[src/rtl/clk_sel_sequencer_pkg.sv]
// Shared constants for the clock-select sequencer and the clock-mux wrapper.
// Holds the FSM state codes, the mux select encodings and a counter-width helper.
package clk_sel_sequencer_pkg;

    localparam logic [1:0] ST_IDLE   = 2'd0;
    localparam logic [1:0] ST_GATE   = 2'd1;
    localparam logic [1:0] ST_SWITCH = 2'd2;
    localparam logic [1:0] ST_UNGATE = 2'd3;

    localparam logic CLK_SEL_A = 1'b0;
    localparam logic CLK_SEL_B = 1'b1;

    // Width of a counter that must hold 0..n-1; never narrower than one bit.
    function automatic int cnt_width(input int n);
        return (n > 1) ? $clog2(n) : 1;
    endfunction

endpackage

[src/rtl/clk_sel_sequencer_btn_debounce.sv]
// Push-button conditioner: two-flop synchronizer, stability counter and a
// one-cycle pulse on every accepted press (releases produce no pulse).
module btn_debounce
    import clk_sel_sequencer_pkg::*;
#(
    parameter int DEBOUNCE_CYCLES = 1000000
) (
    input  logic clk_i,
    input  logic rst_ni,
    input  logic btn_i,
    output logic rise_o
);

    localparam int CW = cnt_width(DEBOUNCE_CYCLES);
    localparam logic [CW-1:0] CNT_LAST = CW'(DEBOUNCE_CYCLES - 1);

    logic          sync1_q, sync2_q;
    logic          level_q, level_d;
    logic          rise_q, rise_d;
    logic [CW-1:0] cnt_q, cnt_d;

    // Accept the synchronized level only after it has differed for the full window.
    always_comb begin
        cnt_d   = cnt_q;
        level_d = level_q;
        rise_d  = 1'b0;
        if (sync2_q == level_q) begin
            cnt_d = {CW{1'b0}};
        end else if (cnt_q == CNT_LAST) begin
            level_d = sync2_q;
            cnt_d   = {CW{1'b0}};
            rise_d  = sync2_q;
        end else begin
            cnt_d = cnt_q + CW'(1);
        end
    end

    // Synchronizer and debounce state registers.
    always_ff @(posedge clk_i or negedge rst_ni) begin
        if (!rst_ni) begin
            sync1_q <= 1'b0;
            sync2_q <= 1'b0;
            level_q <= 1'b0;
            rise_q  <= 1'b0;
            cnt_q   <= {CW{1'b0}};
        end else begin
            sync1_q <= btn_i;
            sync2_q <= sync1_q;
            level_q <= level_d;
            rise_q  <= rise_d;
            cnt_q   <= cnt_d;
        end
    end

    assign rise_o = rise_q;

endmodule

[src/rtl/clk_sel_sequencer.sv]
// Drives the clock-mux select and output gate so that the select only ever
// moves while the gate is closed: gate -> switch -> ungate per request.
module clk_sel_sequencer
    import clk_sel_sequencer_pkg::*;
#(
    parameter int DEBOUNCE_CYCLES = 1000000,
    parameter int SETTLE_CYCLES   = 16,
    parameter int AUTO_PERIOD     = 0,
    parameter int CNT_W           = 16
) (
    input  logic             CLK100MHZ,
    input  logic             aresetn,
    input  logic             btn_in,
    input  logic             auto_en,
    output logic             clk_sel,
    output logic             clk_ce,
    output logic             busy,
    output logic             switch_done,
    output logic [CNT_W-1:0] switch_count
);

    localparam logic [15:0] SETTLE_LAST = 16'(SETTLE_CYCLES - 1);

    logic             btn_req_s, auto_req_s, req_s;
    logic [1:0]       state_q, state_d;
    logic [15:0]      settle_q, settle_d;
    logic             pending_q, pending_d;
    logic             sel_q, sel_d;
    logic             ce_q, ce_d;
    logic             busy_q, busy_d;
    logic             done_q, done_d;
    logic [CNT_W-1:0] count_q, count_d;

    btn_debounce #(
        .DEBOUNCE_CYCLES(DEBOUNCE_CYCLES)
    ) u_btn_debounce (
        .clk_i (CLK100MHZ),
        .rst_ni(aresetn),
        .btn_i (btn_in),
        .rise_o(btn_req_s)
    );

    generate
        if (AUTO_PERIOD > 0) begin : g_auto
            localparam int AW = cnt_width(AUTO_PERIOD);
            logic [AW-1:0] auto_cnt_q;

            assign auto_req_s = auto_en && (auto_cnt_q == AW'(AUTO_PERIOD - 1));

            // Free-running period timer, parked at zero while auto-switching is off.
            always_ff @(posedge CLK100MHZ or negedge aresetn) begin
                if (!aresetn) begin
                    auto_cnt_q <= {AW{1'b0}};
                end else if (!auto_en || auto_req_s) begin
                    auto_cnt_q <= {AW{1'b0}};
                end else begin
                    auto_cnt_q <= auto_cnt_q + AW'(1);
                end
            end
        end else begin : g_no_auto
            assign auto_req_s = auto_en & 1'b0;
        end
    endgenerate

    assign req_s = btn_req_s | auto_req_s;

    // Sequencer next-state; all outputs are computed here and registered below.
    always_comb begin
        state_d   = state_q;
        settle_d  = settle_q;
        pending_d = pending_q;
        sel_d     = sel_q;
        ce_d      = ce_q;
        busy_d    = busy_q;
        done_d    = 1'b0;
        count_d   = count_q;
        case (state_q)
            ST_IDLE: begin
                if (req_s || pending_q) begin
                    state_d   = ST_GATE;
                    pending_d = 1'b0;
                    settle_d  = 16'd0;
                    ce_d      = 1'b0;
                    busy_d    = 1'b1;
                end else begin
                    state_d = ST_IDLE;
                end
            end
            ST_GATE: begin
                pending_d = pending_q | req_s;
                if (settle_q == SETTLE_LAST) begin
                    state_d  = ST_SWITCH;
                    settle_d = 16'd0;
                    sel_d    = ~sel_q;
                end else begin
                    settle_d = settle_q + 16'd1;
                end
            end
            ST_SWITCH: begin
                pending_d = pending_q | req_s;
                if (settle_q == SETTLE_LAST) begin
                    state_d  = ST_UNGATE;
                    settle_d = 16'd0;
                    ce_d     = 1'b1;
                    done_d   = 1'b1;
                    count_d  = count_q + CNT_W'(1);
                end else begin
                    settle_d = settle_q + 16'd1;
                end
            end
            ST_UNGATE: begin
                // A request landing in the last cycle is still remembered.
                pending_d = pending_q | req_s;
                state_d   = ST_IDLE;
                busy_d    = 1'b0;
            end
            default: begin
                state_d   = ST_IDLE;
                settle_d  = 16'd0;
                pending_d = 1'b0;
                ce_d      = 1'b1;
                busy_d    = 1'b0;
            end
        endcase
    end

    // Sequencer state and registered outputs.
    always_ff @(posedge CLK100MHZ or negedge aresetn) begin
        if (!aresetn) begin
            state_q   <= ST_IDLE;
            settle_q  <= 16'd0;
            pending_q <= 1'b0;
            sel_q     <= CLK_SEL_A;
            ce_q      <= 1'b1;
            busy_q    <= 1'b0;
            done_q    <= 1'b0;
            count_q   <= {CNT_W{1'b0}};
        end else begin
            state_q   <= state_d;
            settle_q  <= settle_d;
            pending_q <= pending_d;
            sel_q     <= sel_d;
            ce_q      <= ce_d;
            busy_q    <= busy_d;
            done_q    <= done_d;
            count_q   <= count_d;
        end
    end

    assign clk_sel      = sel_q;
    assign clk_ce       = ce_q;
    assign busy         = busy_q;
    assign switch_done  = done_q;
    assign switch_count = count_q;

endmodule

[config.mk]
export PLATFORM = asap7
export DESIGN_NAME = clk_sel_sequencer
export DESIGN_NICKNAME = d
export VERILOG_FILES = /design/src/rtl/clk_sel_sequencer_pkg.sv /design/src/rtl/clk_sel_sequencer_btn_debounce.sv /design/src/rtl/clk_sel_sequencer.sv
export SDC_FILE = /design/constraint.sdc
export NUM_CORES = 1
export LEC_CHECK = 0
export ABC_AREA = 0
export CORE_UTILIZATION = 65
export CORNER = BC
export DETAILED_ROUTE_END_ITERATION = 8
export DONT_BUFFER_PORTS = 1
export PLACE_DENSITY = 0.89
export SYNTH_ARGS = -nofsm -noshare
export SYNTH_HDL_FRONTEND = slang
export SYNTH_SLANG_ARGS = --single-unit
[constraint.sdc]
# times in ps, capacitances in fF
create_clock -name CLK100MHZ -period 525 [get_ports CLK100MHZ]
set_input_delay 78.75 -clock CLK100MHZ [delete_from_list [all_inputs] [get_ports CLK100MHZ]]
set_output_delay 78.75 -clock CLK100MHZ [all_outputs]
set_load 1 [all_outputs]
==> flow_summary.ini <==
[run_status]
status = finished, final reports clean

[critical_path]
worstPathRequired_ps = 566
worstPathMaxFanout = 8
end_kind = flop
worstSetupPathType = flop to flop
cp.arrival_ps = 307
worstSetupStartpointType = flop

[placed_design]
dp_slack_ps = 266
io_buffer_count = 0
gp_congestion = 0.541
hpwl_um = 518

[yosys]
syn_inst = 314
synth_area_per_cell_um2 = 0.149
ys_types = 33
yosysTopAreaCell = DFFASRHQNx1
yosysTopAreaCellShare_pct = 50.9
yosys_warnings = 1
netlist_area_um2 = 46.9
ys_top_cells_by_area = DFFASRHQNx1, XNOR2x2, AND3x1, INVx1, NAND2x1
ys_ff_latch = 63
ys_seq_area_share_pct = 50.9

[pwr]
p_seq_share_pct = 40.6
swShare_pct = 29.9
pwr-share-comb_pct = 3.1
powerDensity_nw_per_um2 = 4760
p_leak_nw = 23.6
p_clk_share_pct = 56.4
p_int_uw = 175
ir_drop_uv = 1390
p_sw_uw = 74.7
power_uw = 250

[clock_network]
clk_pin_slew_ps = 25
post_cts_resized = 0
postCtsSetupBuffers = 0
cts_hold_buf = 0
cts_sinks = 63
cts_buffers = 9
htreeDepth = 3
clk_latency_ps = 46
cts-root-buf = BUFx2
cts_tree = done
clockBufferDepth = 2

[layout]
drive_above_1_share_pct = 18.8
area_growth_pct = 11.8
nets = 382
final_cell_mix = DFFASRHQNx1, TIEHIx1, INVx1
diodes = 0
ff_latch_area_um2 = 23.9
num-fill-cells = 329
multi_input_area_um2 = 20.1

[timing]
max_freq_mhz = 3750
slew_headroom_pct = 76.8
holdWs_ps = 12.0
hold_viol_final = 0
fin_ws_ps = 259
clock_skew_ps = 4.41
worst_slew_pin_slew_ps = 74.2
fin_setup_tns_ps = 0
fin_crit_sh_pct = 50.7
min_period_ps = 266
maxSlewViolCount = 0
setup_violations = 0
rsz0062_at_grt = false

[detailed_routing]
wire_per_inst_um = 1.59
routed_wl_um = 709
antenna_left = 0
via_per_inst = 6.67
drcViolationCount = 0
drt_first_pass_iters = 3
dr.first_iter.drc_count = 88
routed-via-count = 2969

[die]
dieHeight_um = 10.5
die_x_um = 10.5
die_area_um2 = 110
rows = 31
ioPinCount = 24
start_util_pct = 66.5
core-area_um2 = 70.5

[run]
max_cap_viol_count = 0

[grt]
grt_use_total_pct = 8.43
grt_max_degree = 64
grt_pass1_wl_mm = 1.20
grt_pass1_vias = 2795
grt_overflow = 0

[worst_hold_path]
hold_path.class = input pin to async pin
cells in the mapped netlist:
cell,n
DFFASRHQNx1,63
INVx1,49
AND3x1,25
NAND2x1,21
OR3x1,19
XNOR2x2,19
NOR2x1,15
AO21x1,14
AND4x1,12
OR2x2,10
OR5x1,9
AND2x2,8
BUFx2,7
OR4x1,7
OA21x2,5
OA211x2,4
OAI21x1,4
XOR2x2,4
AND5x1,3
AOI21x1,2
OAI22x1,2
AND4x2,1
AO21x2,1
AOI211x1,1
AOI22x1,1
BUFx3,1
BUFx6f,1
NOR3x1,1
OA31x2,1
OR2x4,1
OR3x4,1
OR4x2,1
TIEHIx1,1
flip-flops by register name (all words and copies together) (netlist names):
register	flops
busy	1
clk_sel	1
pending_q	1
switch_done	1
settle_q	16
u_btn_debounce.cnt_q	20
switch_count	16
u_btn_debounce.rise_o	1
u_btn_debounce.sync1_q	1
u_btn_debounce.sync2_q	1
u_btn_debounce.level_q	1
clk_ce	1
state_q	2
stage by stage:
| step | cell area, um2 | util, % | cells |
|---|---|---|---|
| global placement | 50.7 | 71.9 | 429 |
| detailed placement | 50.7 | 71.9 | 429 |
| floorplan | 49.6 | - | 376 |
| global route | 52.4 | 74.4 | 445 |
| CTS | 52.4 | 74.4 | 445 |
| finish | 52.4 | 74.4 | 445 |
worst max-delay path, stage by stage, from the launching register on:
cell and delay (ps):
DFFASRHQNx1 67, OR5x1 50, OR5x1 51, OR5x1 46
OA211x2 27, AO21x2 19
final cells by class:
| cell class | instances | area share (%) |
|---|---|---|
| clock buffer | 13 | 2.92 |
| clock inverter | 3 | 0.473 |
| multi-input combinational | 192 | 38.3 |
| inverter | 49 | 4.09 |
| tie | 63 | 5.25 |
| sequential | 63 | 45.5 |
| tap | 62 | 3.45 |
worst paths after layout:
kind	cells past startpoint	to	from	slack, ps
setup / recovery	5	settle_q[15]	settle_q[0]	259
hold / removal	0	settle_q[5]	aresetn	12
setup reg to reg	5	settle_q[15]	settle_q[0]	259
hold reg to reg	1	u_btn_debounce.sync2_q	u_btn_debounce.sync1_q	32
max in group asynchronous	0	clk_ce	aresetn	472
min in group CLK100MHZ	0	u_btn_debounce.sync1_q	btn_in	19
power groups by stage:
stage / clock [mW] / combinational [mW] / sequential (mW)
floorplan: 0 / 0.00727 / 0.105
global placement: 0 / 0.00735 / 0.105
detailed placement: 0 / 0.00741 / 0.105
CTS: 0.142 / 0.00741 / 0.101
global route: 0.148 / 0.00813 / 0.101
finish: 0.141 / 0.00766 / 0.101
cells by family (layout without fill, tap and decap cells):
group / after synthesis / after routing / synth area share [%]
simple gates: 134 / 134 / 26.8
flops: 63 / 63 / 50.9
buf+inv: 58 / 65 / 6.16
compound gates: 35 / 35 / 8.18
xor+xnor: 23 / 23 / 7.87
other cells: 1 / 63 / 0.0933
per-layer routing:
layer,GRT usage [%],wire (um),vias to the layer above
M7,0,0,-
M6,0,0,0
M5,3.17,24,0
M4,1.91,58,27
M3,18.5,386,154
M2,17.5,240,1669
M1,-,-,1119
Note: power is estimated with default switching activity, not from simulation.
